--- config.mk ---
export PLATFORM = ihp-sg13g2
export DESIGN_NAME = fetch_stage
export DESIGN_NICKNAME = d
export VERILOG_FILES = /design/src/rtl/fetch_stage_pkg.sv /design/src/rtl/fetch_stage_ifid_reg.sv /design/src/rtl/fetch_stage.sv
export SDC_FILE = /design/constraint.sdc
export NUM_CORES = 1
export LEC_CHECK = 0
export BUFFER_PORTS_ARGS = -buffer_cell sg13g2_buf_2
export CAP_MARGIN = 10
export CORE_UTILIZATION = 55
export DETAILED_ROUTE_END_ITERATION = 6
export PLACE_DENSITY = 0.92
export SLEW_MARGIN = 40
export SYNTH_ARGS = -nofsm -noshare
export SYNTH_HDL_FRONTEND = slang
export SYNTH_HIERARCHICAL = 1
export SYNTH_SLANG_ARGS = --single-unit
--- constraint.sdc ---
create_clock -name clk -period 2.1 [get_ports clk]
set_input_delay 0.105 -clock clk [delete_from_list [all_inputs] [get_ports clk]]
set_output_delay 0.105 -clock clk [all_outputs]
set_load 0.01 [all_outputs]
--- src/rtl/fetch_stage_pkg.sv ---
// Shared definitions for the fetch stage, instruction ROM and decoder:
// field widths, reset fetch address, opcode map and fetch state encoding.
package fetch_stage_pkg;

   localparam int PC_W    = 16;
   localparam int INSTR_W = 9;
   localparam int OPC_W   = 5;

   localparam logic [PC_W-1:0]  RESET_PC = 16'd1;
   localparam logic [OPC_W-1:0] HALT_OPC = 5'b11010;

   typedef enum logic [OPC_W-1:0] {
      OPC_ADD  = 5'b00000,
      OPC_SUB  = 5'b00001,
      OPC_AND  = 5'b00010,
      OPC_OR   = 5'b00011,
      OPC_XOR  = 5'b00100,
      OPC_LDI  = 5'b00101,
      OPC_LD   = 5'b00110,
      OPC_ST   = 5'b00111,
      OPC_JMP  = 5'b01000,
      OPC_BEQ  = 5'b01001,
      OPC_NOP  = 5'b01111,
      OPC_HALT = HALT_OPC
   } opcode_e;

   typedef enum logic {
      ST_RUN    = 1'b0,
      ST_HALTED = 1'b1
   } fetch_state_e;

endpackage

--- src/rtl/fetch_stage_ifid_reg.sv ---
// IF/ID pipeline register. flush clears the slot to a bubble (instr forced
// to 0 so nothing undefined reaches decode), load captures a new fetch,
// otherwise the contents hold.
module fetch_stage_ifid_reg
   import fetch_stage_pkg::*;
(
   input  logic               clk,
   input  logic               rst,
   input  logic               flush,
   input  logic               load,
   input  logic [INSTR_W-1:0] instr_in,
   input  logic [PC_W-1:0]    pc_in,
   output logic [INSTR_W-1:0] id_instr,
   output logic [PC_W-1:0]    id_pc,
   output logic               id_valid
);

   logic [INSTR_W-1:0] instr_q, instr_d;
   logic [PC_W-1:0]    pc_q, pc_d;
   logic               valid_q, valid_d;

   // next-slot selection: flush beats load, default is hold
   always_comb begin
      instr_d = instr_q;
      pc_d    = pc_q;
      valid_d = valid_q;
      if (flush) begin
         instr_d = '0;
         valid_d = 1'b0;
      end else if (load) begin
         instr_d = instr_in;
         pc_d    = pc_in;
         valid_d = 1'b1;
      end
   end

   // register slot, async reset to an empty bubble
   always_ff @(posedge clk or posedge rst) begin
      if (rst) begin
         instr_q <= '0;
         pc_q    <= '0;
         valid_q <= 1'b0;
      end else begin
         instr_q <= instr_d;
         pc_q    <= pc_d;
         valid_q <= valid_d;
      end
   end

   assign id_instr = instr_q;
   assign id_pc    = pc_q;
   assign id_valid = valid_q;

endmodule

--- src/rtl/fetch_stage.sv ---
// Instruction fetch stage: owns the PC, addresses the combinational ROM and
// feeds the IF/ID register. Handles stall, branch redirect with flush, and
// halt detection. Optional macro FETCH_PERF_CNT_EN adds a saturating count
// of instructions delivered valid to decode.
//
// state     | meaning
// ----------+-----------------------------------------------------------
// ST_RUN    | fetching sequentially, pc advances on each un-stalled edge
// ST_HALTED | halt opcode delivered; pc frozen, slot drained to bubble
module fetch_stage
   import fetch_stage_pkg::*;
(
   input  logic               clk,
   input  logic               rst,
   input  logic               stall,
   input  logic               branch_taken,
   input  logic [PC_W-1:0]    branch_target,
   output logic [PC_W-1:0]    rom_addr,
   input  logic [INSTR_W-1:0] rom_instr,
   output logic [INSTR_W-1:0] id_instr,
   output logic [PC_W-1:0]    id_pc,
   output logic               id_valid,
   output logic               halted
`ifdef FETCH_PERF_CNT_EN
   ,
   output logic [31:0]        fetch_count
`endif
);

   fetch_state_e    state_q, state_d;
   logic [PC_W-1:0] pc_q, pc_d;
   logic            ifid_flush;
   logic            ifid_load;
   logic            is_halt;

   assign is_halt = (rom_instr[INSTR_W-1 -: OPC_W] == HALT_OPC);

   // next pc / state and IF/ID control; priority branch > stall > normal
   always_comb begin
      pc_d       = pc_q;
      state_d    = state_q;
      ifid_flush = 1'b0;
      ifid_load  = 1'b0;
      if (branch_taken) begin
         pc_d       = branch_target;
         state_d    = ST_RUN;
         ifid_flush = 1'b1;
      end else if (!stall) begin
         case (state_q)
            ST_RUN: begin
               ifid_load = 1'b1;
               if (is_halt) state_d = ST_HALTED;
               else         pc_d    = pc_q + PC_W'(1);
            end
            ST_HALTED: ifid_flush = 1'b1;
            default:   state_d    = ST_RUN;
         endcase
      end
   end

   // pc and state registers
   always_ff @(posedge clk or posedge rst) begin
      if (rst) begin
         pc_q    <= RESET_PC;
         state_q <= ST_RUN;
      end else begin
         pc_q    <= pc_d;
         state_q <= state_d;
      end
   end

   assign rom_addr = pc_q;
   assign halted   = (state_q == ST_HALTED);

   fetch_stage_ifid_reg u_ifid (
      .clk      (clk),
      .rst      (rst),
      .flush    (ifid_flush),
      .load     (ifid_load),
      .instr_in (rom_instr),
      .pc_in    (pc_q),
      .id_instr (id_instr),
      .id_pc    (id_pc),
      .id_valid (id_valid)
   );

`ifdef FETCH_PERF_CNT_EN
   logic [31:0] cnt_q, cnt_d;

   // count edges that deliver a valid instruction, saturating at all-ones
   always_comb begin
      cnt_d = cnt_q;
      if (ifid_load && (cnt_q != 32'hFFFF_FFFF)) cnt_d = cnt_q + 32'd1;
   end

   // counter register
   always_ff @(posedge clk or posedge rst) begin
      if (rst) cnt_q <= '0;
      else     cnt_q <= cnt_d;
   end

   assign fetch_count = cnt_q;
`endif

endmodule
* After elaboration in Yosys (flattened, before gate mapping)
Index checks and enable logic that the tools add are counted.
** Storage, ports and cells
- Flip-flop bits (word level) :: 43
- Bits of input ports :: 29
- Output and inout port bits :: 43
- Logic and storage cells :: 32
** Operators by class
- Add/subtract/negate cells :: 1
- Equal/unequal tests :: 4
- Mux-type cells :: 18
- Bitwise operators :: 1
- Reduce and logical (&&, ||, !) cells :: 3
** Operators by type and width (count)
- two-way mux 16 bit :: 4
- two-way mux 9 bit :: 2
- adder 16 x 1 -> 16 bit, second input constant :: 1
- two-way mux 1 bit :: 12
- == test 5 bit, second input constant :: 1
- != test 2 bit, second input constant :: 2
- AND reduction 3 bit :: 1
- != test 2 x 1 -> 1 bit, second input constant :: 1
- AND reduction 2 bit :: 1
- nonzero test 2 bit :: 1
- NOT 1 bit :: 1

* Logic depth before layout (Yosys ltp)
Gate-level depths: netlist of run 1.
- Depth in word-level cells :: 5
- Gate-level depth with buffers :: 7
- Gate-level depth less buffers :: 5

* Hierarchy
Netlist of run 1, hierarchy kept.
** Modules (own cells, without submodules)
- fetch_stage_ifid_reg :: times used 1, cells an instance 78, area an instance 1919.6 um^2, seq. area each 1273.7 um^2
- fetch_stage :: times used 1, cells an instance 111, area an instance 1796.3 um^2, seq. area each 832.8 um^2

* Worst setup path before layout of run 1
Ideal clock, no wire load.
- Path type :: register -> register
- From :: register pc_q[5] (netlist: rom_addr[5])
- To :: register pc_q[13] (netlist: rom_addr[13])
- Setup time :: 0.117 ns
- Arrival :: 1.046 ns
- Data required time :: 1.983 ns
- Slack :: 0.937 ns
- Stages on the path, launching flop included :: 6
- Buffers on the path :: 0
- Cell sequence :: dfrbpq_1 -> nand4_1 -> or3_2 -> nor4_2 -> xor2_1 -> mux2_1
** Between the ends
- Cells in the longest elaborated chain, start to end :: 5
** Ends and longest elaborated chain
- from (decl) :: line fetch_stage.sv:31 : logic [PC_W-1:0] pc_q, pc_d;
- from (signal assigned) :: line fetch_stage.sv:67 : pc_q <= pc_d;
- adder 16 x 1 -> 16 bit :: line fetch_stage.sv:53 : else pc_d = pc_q + PC_W'(1);
- two-way mux 16 bit :: line fetch_stage.sv:52 : if (is_halt) state_d = ST_HALTED;
- two-way mux 16 bit :: line fetch_stage.sv:49 : case (state_q)
- two-way mux 16 bit :: line fetch_stage.sv:48 : end else if (!stall) begin
- two-way mux 16 bit :: line fetch_stage.sv:44 : if (branch_taken) begin
Every way passes these cells. The select of a mux whose other input is x is not followed.
A chain may end at the register's enable or synchronous reset.

* Final worst setup path of run 1
- From :: register state_q (netlist: halted)
- To :: register pc_q[10] (netlist: rom_addr[10])
** Between the ends
- Cells in the longest elaborated chain, start to end :: 2
** Ends and longest elaborated chain
- from (decl) :: line fetch_stage.sv:30 : fetch_state_e state_q, state_d;
- from (signal assigned) :: line fetch_stage.sv:68 : state_q <= state_d;
- != test 2 bit (no line)
- AND reduction 3 bit (no line)
Every way passes these cells.

==> results.md, run 1 <==
* Setup bufs post-CTS at 0
* Hpwl dp at about 5700 µm
* Initial drt markers at 56
* Cell Area, Synth at around 3700 µm²
* Via Count at about 1600
* Slowest stage cell, crit path: nand4_1
* P&R area growth vs syn at 20.9%
* Final core utilization at a little over two thirds
* CP arrival at 1.63 ns
* Metal4 WL at around 150 µm
* Total negative slack at 0 ns
* Xor and xnor area share after synthesis at 6.25%
* Final Cycle Share at roughly 72%
* Cell Chain, Critical Path: nor2_2 -> nand4_1 -> buf_1 -> nor4_1 -> xnor2_1 -> mux2_1
* Grt Metal4 use at less than 1%
* Metal2 WL at a little under 4000 µm
* Die W at about 120 µm
* Cell count after synthesis at 189
* Status: completed
* Row count at 21
* Most frequent cells in the layout: 71 x buf_2, 43 x dfrbpq_1, 26 x nand2_1
* VDD IR max at 3.31 mV
* Grt peak-use layer: Metal2
* Largest family of logic cells by synthesized area: simple AND/OR/NAND/NOR gates
* Vias in the first global route at around 1600
* Yosys reg bits at 43
* GR Layer Usage Metal3 at a little over a tenth
* Synth warnings at 4
* CP Data Required Time at ~2.2 ns
* Count of input and output buffers at 71
* Slew Viols, Final at 0
* Max-slew headroom at a little over four fifths
* Critical Path End Type: register
* Delay-heaviest family, CP: simple AND/OR/NAND/NOR gates
* Fraction of layout cells with a size suffix above 1 at 30.7%
* Mux share of post-synthesis cell area at between 8 and 9%
* Compound-gate portion of the synthesized area at 6.20%
* Initial Util at between 50% and 60%
* Clk root buf: buf_4
* Most common cell after layout, fill and taps aside: buf_2
* ANT cells at 0
* Initial DRT Pass Iterations at 4
* Worst stage delay on the critical path at about 0.35 ns
* Reg clk slew, reported paths at roughly 0.05 ns
* Clock Path Buffers at 2
* Metal2 usage at 20.0%
* RSZ-0062 raised after global routing: false
* Antenna viol nets, final at 0
* Core Footprint at about 6500 µm²
* Placed insts at 266
* H-tree level count at 3
* Fin crit period at approximately 1.5 ns
* Power Density at ~420 nW/µm²
* Setup slack after layout at ~0.58 ns
* Startpoint Class: register
* WP buf/inv at 1
* DR vias/cell at approximately 5.6
* Placer congestion estimate at ~0.5
* CTS Sinks at 43
* Hold-fix buffers, CTS at 0
* Num CTS Buffers at 9
* Largest net degree at the start of global routing at 9
* Final setup fails at 0
* Crit path kind: reg -> reg
* Hold WC Path Type: in -> reg
* Congestion Overflow GR at 0
* I/O Pins at between 70 and 80
* Die area at between 10000 and 15000 µm²
* Worst-Skew Late Latency at about 0.23 ns
* Leakage Power at roughly 150 nW
* Fmax at around 0.66 GHz
* N_taps at 0
* Fin Hold WS at about 0.033 ns
* First-pass GRT wire length at around 11000 µm
* Final Hold Vio Count at 0
* Global-route usage over all layers at 7.33%
* # DRC at 0
* Die height at between 100 and 150 µm
* Routed WL per cell at between 20 and 30 µm
* Setup slack at placement at 0.604 ns
* Register area share after synthesis at about 57%
* Slew @ Worst Pin at between 0.3 and 0.4 ns
* Initial antenna violation count at 0
* Mapped Avg Cell Area at 19.7 µm²
* Post-synth cell types at 26
* Nets@finish at about 310
* Routed wl Metal3 at approximately 3000 µm
* Post-cts resize count at 0
* Setup Skew at around 0.0045 ns
* Max-fanout violation count at 0
* Max_cap viols at 0
* TritonCTS clock tree: built
* Non-filler cells, final at 280
* Simple-gate portion of the synthesized area at 16.6%
* Net Count, Synth at ~220
* WL final at approximately 7100 µm
* Worst-path fanout max at 8
path summary, 6_finish.rpt:
| kind | start | endpoint | slack [ns] | cells past startpoint |
|---|---|---|---|---|
| setup / recovery | halted | rom_addr[10] | 0.58 | 6 |
| hold / removal | branch_target[15] | rom_addr[15] | 0.03 | 3 |
| max in group asynchronous | rst | u_ifid/id_instr[5] | 1.35 | 4 |
| setup reg to reg | halted | rom_addr[10] | 0.58 | 6 |
| min in group asynchronous | rst | rom_addr[5] | 0.18 | 2 |
| hold reg to reg | u_ifid/id_valid | u_ifid/id_valid | 0.30 | 2 |
synthesized netlist by cell type, drive strengths merged:
library cell | count | area share, %
a21o | 1 | 0.34
a21oi | 10 | 2.4
and4 | 1 | 0.39
buf | 12 | 4.2
dfrbpq | 43 | 57
inv | 9 | 1.3
mux2 | 18 | 8.8
nand2 | 26 | 5.1
nand2b | 10 | 2.4
nand3 | 2 | 0.49
nand4 | 3 | 0.88
nor2 | 6 | 1.3
nor2b | 2 | 0.59
nor3 | 5 | 1.2
nor4 | 10 | 3.8
o21ai | 14 | 3.4
or3 | 1 | 0.39
xnor2 | 15 | 5.9
xor2 | 1 | 0.39
power breakdown:
group	internal [mW]	switching, mW
registers	1.24	0.0512
clock network	0.164	0.183
logic	0.137	0.116
total	1.54	0.350
state kept, by name, indices dropped and copies added (netlist names):
| signal | count |
|---|---|
| halted | 1 |
| u_ifid/id_pc | 16 |
| rom_addr | 16 |
| u_ifid/id_valid | 1 |
| u_ifid/id_instr | 9 |
cells by family (layout without fill, tap and decap cells):
family          count (synthesis)  count (layout)
mux                            18              18
simple gates                   66              66
buf+inv                        21             112
flops                          43              43
compound gates                 25              25
xor+xnor                       16              16
stage by stage:
step	instance area, µm²	power, mW
after global placement	4330	1.55
after CTS	4490	1.90
after global routing	4490	1.96
after detailed placement	4330	1.56
after floorplan	3720	1.43
final	4490	1.89
worst reg2reg max path, stage by stage (launching register included):
cell	delay (ns)
dfrbpq_1	0.25
nor2_2	0.09
nand4_1	0.35
buf_1	0.23
nor4_1	0.23
xnor2_1	0.14
mux2_1	0.11
area by class of cell:
class | count | area, µm²
fillers | 307 | 1980
clock buffers | 9 | 131
multi-input cells | 125 | 1400
inverters | 9 | 49.0
repair buffers | 89 | 775
flip-flops and latches | 43 | 2110
clock inverters | 5 | 27.2
per-layer routing:
layer	vias up	share of wire (%)
Metal3	30	42
Metal1	854	-
Metal4	0	2.1
Metal2	677	56
Metal5	-	0
(Power assumes the default switching activity.)
==> run 2: changes to the inputs <==
--- a/config.mk
+++ b/config.mk
@@ -7,9 +7,9 @@
 export LEC_CHECK = 0
 export BUFFER_PORTS_ARGS = -buffer_cell sg13g2_buf_2
 export CAP_MARGIN = 10
-export CORE_UTILIZATION = 55
+export CORE_UTILIZATION = 51
 export DETAILED_ROUTE_END_ITERATION = 6
-export PLACE_DENSITY = 0.92
+export PLACE_DENSITY = 0.87
 export SLEW_MARGIN = 40
 export SYNTH_ARGS = -nofsm -noshare
 export SYNTH_HDL_FRONTEND = slang
==> constraint.sdc (replaced) <==
create_clock -name clk -period 1.49 [get_ports clk]
set_input_delay 0.0745 -clock clk [delete_from_list [all_inputs] [get_ports clk]]
set_output_delay 0.0745 -clock clk [all_outputs]
set_load 0.01 [all_outputs]
==> run 2 against run 1 <==
  * Flip-flop and latch count unchanged
  * Clock skew about the same
  * Fmax increased by 19%
  * Die area increased by 5.5%
  * Register-to-register slack got worse by 0.37 ns
  * Total power increased by 42%
  * Final cell count increased by 4.6%
  * Global-route usage decreased by 0.55 points
  * Via count increased by 3.7%
  * Critical path type unchanged
  * Largest cell class unchanged
  * Largest power group unchanged
==> results.md, run 2 (same netlist as run 1, synthesis figures left out) <==
* Die W at around 120 µm
* Worst-path fanout max at 5
* Worst-Skew Late Latency at 0.23 ns
* CP arrival at between 1 and 1.5 ns
* VDD IR max at about 4.4 mV
* Total negative slack at 0 ns
* Fill cells at about 340
* Num CTS Buffers at 9
* Metal4 WL at approximately 110 µm
* I/O Pins at 72
* Combinational share of power at 14.1%
* Vias in the first global route at about 1600
* Nets@finish at between 300 and 400
* Final Cycle Share at 85.5%
* ANT cells at 0
* P&R area growth vs syn at 26.4%
* Power share of the sequential group at approximately 68%
* Setup bufs post-CTS at 0
* Die height at approximately 120 µm
* Core Footprint at 7070 µm²
* Crit path kind: reg -> reg
* Startpoint Class: register
* Fmax at 0.785 GHz
* N_taps at 0
* Max_cap viols at 0
* Row count at 22
* Max-slew headroom at roughly 90%
* Cell Chain, Critical Path: nand4_1 -> or3_2 -> nor4_2 -> xor2_1 -> mux2_1
* Reg clk slew, reported paths at roughly 0.04 ns
* Largest net degree at the start of global routing at 9
* Count of input and output buffers at between 70 and 80
* Initial Util at between 50% and 60%
* Clock Power Share at between 10% and 20%
* Clock Path Buffers at 2
* Psw at 0.490 mW
* Fraction of layout cells with a size suffix above 1 at between 20% and 30%
* Net Sw Frac at between 10% and 20%
* Final setup fails at 0
* Routed WL per cell at between 20 and 25 µm
* Hold-fix buffers, CTS at 6
* Slowest stage cell, crit path: or3_2
* Fin crit period at 1.27 ns
* Leakage Power at approximately 180 nW
* Clk root buf: buf_4
* Die area at 14500 µm²
* Final Hold Vio Count at 0
* Initial DRT Pass Iterations at 4
* Congestion Overflow GR at 0
* Most frequent cells in the layout: 71 x buf_2, 43 x dfrbpq_1, 26 x nand2_1
* WL final at around 7000 µm
* Max-fanout violation count at 0
* Metal2 WL at 3790 µm
* Antenna viol nets, final at 0
* Global-route usage over all layers at under 10%
* TritonCTS clock tree: built
* Total area of sequential cells at around 2100 µm²
* Most common cell after layout, fill and taps aside: buf_2
* Setup Skew at around 0.0046 ns
* Initial drt markers at slightly above 60
* Slew Viols, Final at 0
* DR vias/cell at 5.53
* Placer congestion estimate at 0.506
* Power Density at approximately 570 nW/µm²
* First-pass GRT wire length at about 10000 µm
* Via Count at approximately 1600
* Delay-heaviest family, CP: simple AND/OR/NAND/NOR gates
* H-tree level count at 3
* Routed wl Metal3 at 3130 µm
* WP buf/inv at 0
* CP Data Required Time at ~1.6 ns
* RSZ-0062 raised after global routing: false
* Initial antenna violation count at 0
* Critical Path End Type: register
* Design Power at about 2.7 mW
* CTS Sinks at 43
* Multi-input logic area at ~1400 µm²
* Post-cts resize count at 0
* Status: completed
* Worst stage delay on the critical path at ~0.29 ns
* Slew @ Worst Pin at 0.257 ns
* # DRC at 0
* P_int at between 2 and 2.5 mW
* Hold WC Path Type: in -> reg
* Hpwl dp at around 5700 µm
[run 2: power groups by stage]
stage	sequential (mW)	clock [mW]	combinational [mW]
after global placement	1.83	0	0.357
after floorplan	1.85	0	0.160
after detailed placement	1.83	0	0.364
after CTS	1.82	0.493	0.374
after global routing	1.83	0.536	0.414
final	1.81	0.483	0.378
[run 2: cell type report]
class / instances / share of cell area [%]
Clock buffer: 9 / 2.78
Multi-Input combinational cell: 125 / 29.9
Timing Repair Buffer: 102 / 20.8
Clock inverter: 5 / 0.580
Inverter: 9 / 1.04
Sequential cell: 43 / 44.9
[run 2: metrics by stage]
step | worst slack (ns) | cell area (µm²) | utilization, % | cells | hold slack [ns]
detailed placement | 0.246 | 4340 | 61.5 | 267 | 0.239
finish | 0.216 | 4700 | 66.5 | 293 | 0.0171
floorplan | 0.327 | 3720 | - | 189 | 0.170
global placement | 0.305 | 4340 | 61.5 | 267 | 0.239
CTS | 0.235 | 4600 | 65.1 | 287 | 0.00282
global route | 0.117 | 4700 | 66.5 | 293 | 0.00595
[run 2: final timing paths]
path | from | cells past startpoint | slack, ns | endpoint
max | rom_addr[5] | 5 | 0.22 | rom_addr[13]
min | branch_target[11] | 3 | 0.02 | rom_addr[11]
max reg2reg | rom_addr[5] | 5 | 0.22 | rom_addr[13]
min reg2reg | u_ifid/id_valid | 2 | 0.30 | u_ifid/id_valid
max in group asynchronous | rst | 3 | 1.03 | u_ifid/id_valid
min in group asynchronous | rst | 2 | 0.10 | rom_addr[15]
[run 2: routing by layer]
metal | global-route usage (%) | part of all wire [%]
Metal5 | 0 | 0
Metal4 | 0 | 1.6
Metal3 | 10.9 | 44
Metal2 | 17.0 | 54
[run 2: worst min-delay path, delay by kind of cell]
family / cells / cell delay [ns]
buffers and inverters: 1 / 0.06
and+or+nand+nor: 1 / 0.04
AOI/OAI and AO/OA: 1 / 0.04
==> run 3: changes to the inputs <==
--- a/config.mk
+++ b/config.mk
@@ -5,11 +5,13 @@
 export SDC_FILE = /design/constraint.sdc
 export NUM_CORES = 1
 export LEC_CHECK = 0
+export ABC_AREA = 1
 export BUFFER_PORTS_ARGS = -buffer_cell sg13g2_buf_2
 export CAP_MARGIN = 10
-export CORE_UTILIZATION = 51
+export CORE_UTILIZATION = 53
+export CTS_BUF_LIST = sg13g2_buf_8
 export DETAILED_ROUTE_END_ITERATION = 6
-export PLACE_DENSITY = 0.87
+export PLACE_DENSITY = 0.89
 export SLEW_MARGIN = 40
 export SYNTH_ARGS = -nofsm -noshare
 export SYNTH_HDL_FRONTEND = slang
==> run 3 against run 2 <==
  * The run now ends with negative setup slack unresolved
  * Area after synthesis grew 1.7%
  * Count of clock-buffer cells in the layout is the same
  * First-iteration DRC count grew 59%
  * Die area shrank 1.5%
  * Utilization grew 6.0 points
  * Sequential power grew 2%
  * Largest cell class unchanged
==> results.md, run 3 <==
* Status: finished, violations left
* Failing checks: negative setup slack
* I/O Pins at 72
* Startpoint Class: register
* Core Footprint at around 6700 µm²
* Most common cell after layout, fill and taps aside: buf_2
* Combinational share of power at between 10% and 20%
* Initial drt markers at 97
* Mapped Avg Cell Area at around 17 µm²
* Final setup fails at 4
* Initial antenna violation count at 0
* Hpwl dp at 6260 µm
* CP arrival at between 1.5 and 2 ns
* Flop2flop setup slack at -0.07 ns
* Setup slack after layout at -0.0710 ns
* Leakage Power at between 100 and 150 nW
* Final Cycle Share at 105%
* Synth warnings at 4
* Reg clk slew, reported paths at around 0.03 ns
* Most frequent cells in the layout: 74 x buf_2, 43 x nand2_1, 40 x dfrbpq_1
* Power share of the sequential group at between 60 and 70%
* P&R area growth vs syn at 27.9%
* Cell count after synthesis at between 200 and 250
* Net Count, Synth at approximately 260
* Yosys reg bits at between 40 and 50
* DR vias/cell at approximately 5.7
* Largest net degree at the start of global routing at 9
* Count of input and output buffers at around 70
* Largest cells by area after synthesis: dfrbpq_1 56%, nand2_1 8.6%, nand3_1 7.9%
* Most frequent cell after synthesis: nand2_1
* Psw at a little over 0.6 mW
* # DRC at 0
* Fill cells at ~310
* Clk root buf: buf_8
* Via Count at 1914
* Design Power at slightly above 3 mW
* Die W at about 120 µm
* P_int at 2.41 mW
* Antenna viol nets, final at 0
* TritonCTS clock tree: built
* Setup Skew at approximately 0.0018 ns
* Max_cap viols at 0
* Top post-synthesis cells by count: 45 x nand2_1, 43 x dfrbpq_1, 33 x nand3_1, 20 x nand2_2, 16 x o21ai_1
* ANT cells at 0
* Max-slew headroom at about 90%
* CTS Sinks at 43
* Leading area contributor after synthesis: dfrbpq_1
* Cell Area, Synth at 3780 µm²
* Placed insts at 314
* Setup slack at placement at ~0.077 ns
* WL final at 8030 µm
* Vias in the first global route at around 1900
* H-tree level count at 3
* Slew @ Worst Pin at 0.263 ns
* Global-route usage over all layers at 7.62%
* Hold WC Path Type: in -> reg
* Clock Path Buffers at 2
* Num CTS Buffers at 9
* Initial DRT Pass Iterations at 4
* N_taps at 0
* Non-filler cells, final at roughly 340
* First-pass GRT wire length at around 12000 µm
* Congestion Overflow GR at 0
* Die height at around 120 µm
* Fraction of layout cells with a size suffix above 1 at 34.6%
* RSZ-0062 raised after global routing: true
* Clock Power Share at about a quarter
* Post-synth top area share at 55.7%
* Fin crit period at roughly 1.6 ns
* Max-fanout violation count at 0
* Worst-Skew Late Latency at ~0.17 ns
* Fmax at roughly 0.64 GHz
* Placer congestion estimate at roughly 0.51
* Register area share after synthesis at 55.7%
* Worst-path fanout max at 4
* Row count at 21
* Crit path kind: reg -> reg
* Post-synth cell types at 21
* Most used DFF post-synth: dfrbpq_1
* Critical Path End Type: register
* Final Hold Vio Count at 0
* Routed WL per cell at around 24 µm
* Die area at around 14000 µm²
* Nets@finish at ~360
* CP Data Required Time at about 1.5 ns
* Net Sw Frac at 20.2%
* VDD IR max at around 7.4 mV
* Fin Hold WS at 0.0736 ns
* Slew Viols, Final at 0
* Power Density at 624 nW/µm²
* Initial Util at 56.7%
-- run 3: changes by cell type after synthesis, moves of 4 or more --
cell	before	now
mux2_1	18	0
a22oi_1	0	11
a21oi_1	10	3
nand2_1	26	45
nand2_2	0	20
inv_1	9	15
nand2b_1	10	3
nor4_1	7	0
nand3b_1	0	4
xnor2_1	15	4
nand3_1	2	33
-- run 3: stage by stage --
stage | cell area (µm²) | util (%) | setup TNS, ns
after floorplan | 3780 | - | -0.0296
after global placement | 4510 | 67.6 | 0
after detailed placement | 4510 | 67.6 | 0
after CTS | 4760 | 71.3 | 0
after global routing | 4830 | 72.5 | -0.966
final | 4830 | 72.5 | -0.174
-- run 3: power groups by stage --
stage	sequential (mW)	combinational [mW]	clock, mW
6_report	1.85	0.410	0.760
5_1_grt	1.86	0.453	0.813
4_1_cts	1.85	0.409	0.768
3_5_place_dp	1.86	0.407	0
3_3_place_gp	1.85	0.399	0
2_1_floorplan	1.88	0.178	0
-- run 3: timing repair --
| action | 4_1_cts | 5_1_grt |
|---|---|---|
| hold buffers | 0 | 0 |
| resized for setup | 0 | 7 |
| setup buffers | 0 | 8 |
| endpoints found under the setup margin | 0 | 4 |
-- run 3: cell families after synthesis --
logic type,after synthesis,share of synthesized area [%]
DFF,43,55.7
xor gates and xnor gates,5,1.92
AOI/OAI and AO/OA,30,7.72
and+or+nand+nor,123,29.1
buffers and inverters,26,5.52
-- run 3: path summary, 6_finish.rpt --
check,start,endpoint,cells past startpoint
max in group asynchronous,rst,u_ifid/id_pc[9],3
max,rom_addr[0],rom_addr[14],10
min reg2reg,u_ifid/id_instr[7],u_ifid/id_instr[7],2
max reg2reg,rom_addr[0],rom_addr[14],10
min in group asynchronous,rst,rom_addr[5],2
min,stall,halted,2
-- run 3: routing by layer --
| layer | vias to the layer above | track usage, % | routed length (µm) |
|---|---|---|---|
| Metal5 | - | 0 | 0 |
| Metal4 | 0 | 0 | 261 |
| Metal3 | 51 | 11.7 | 3370 |
| Metal2 | 850 | 19.7 | 4400 |
| Metal1 | 1013 | - | - |
-- run 3: area by class of cell --
cell class	instances	area, µm²	share of cell area, %
inverter	17	103	2.14
multi-input combinational	158	1480	30.6
clock inverter	7	38.1	0.788
sequential	43	2110	43.7
clock buffer	9	212	4.39
timing repair buffer	104	889	18.4
-- run 3: worst max-delay path, stage by stage (launching register included) --
cell,delay [ns]
dfrbpq_2,0.19
inv_4,0.03
nand3_1,0.11
nor3_2,0.11
nand4_1,0.17
nor3_2,0.17
nand3_1,0.18
nor3_2,0.19
buf_2,0.13
nor2_2,0.03
o21ai_1,0.09
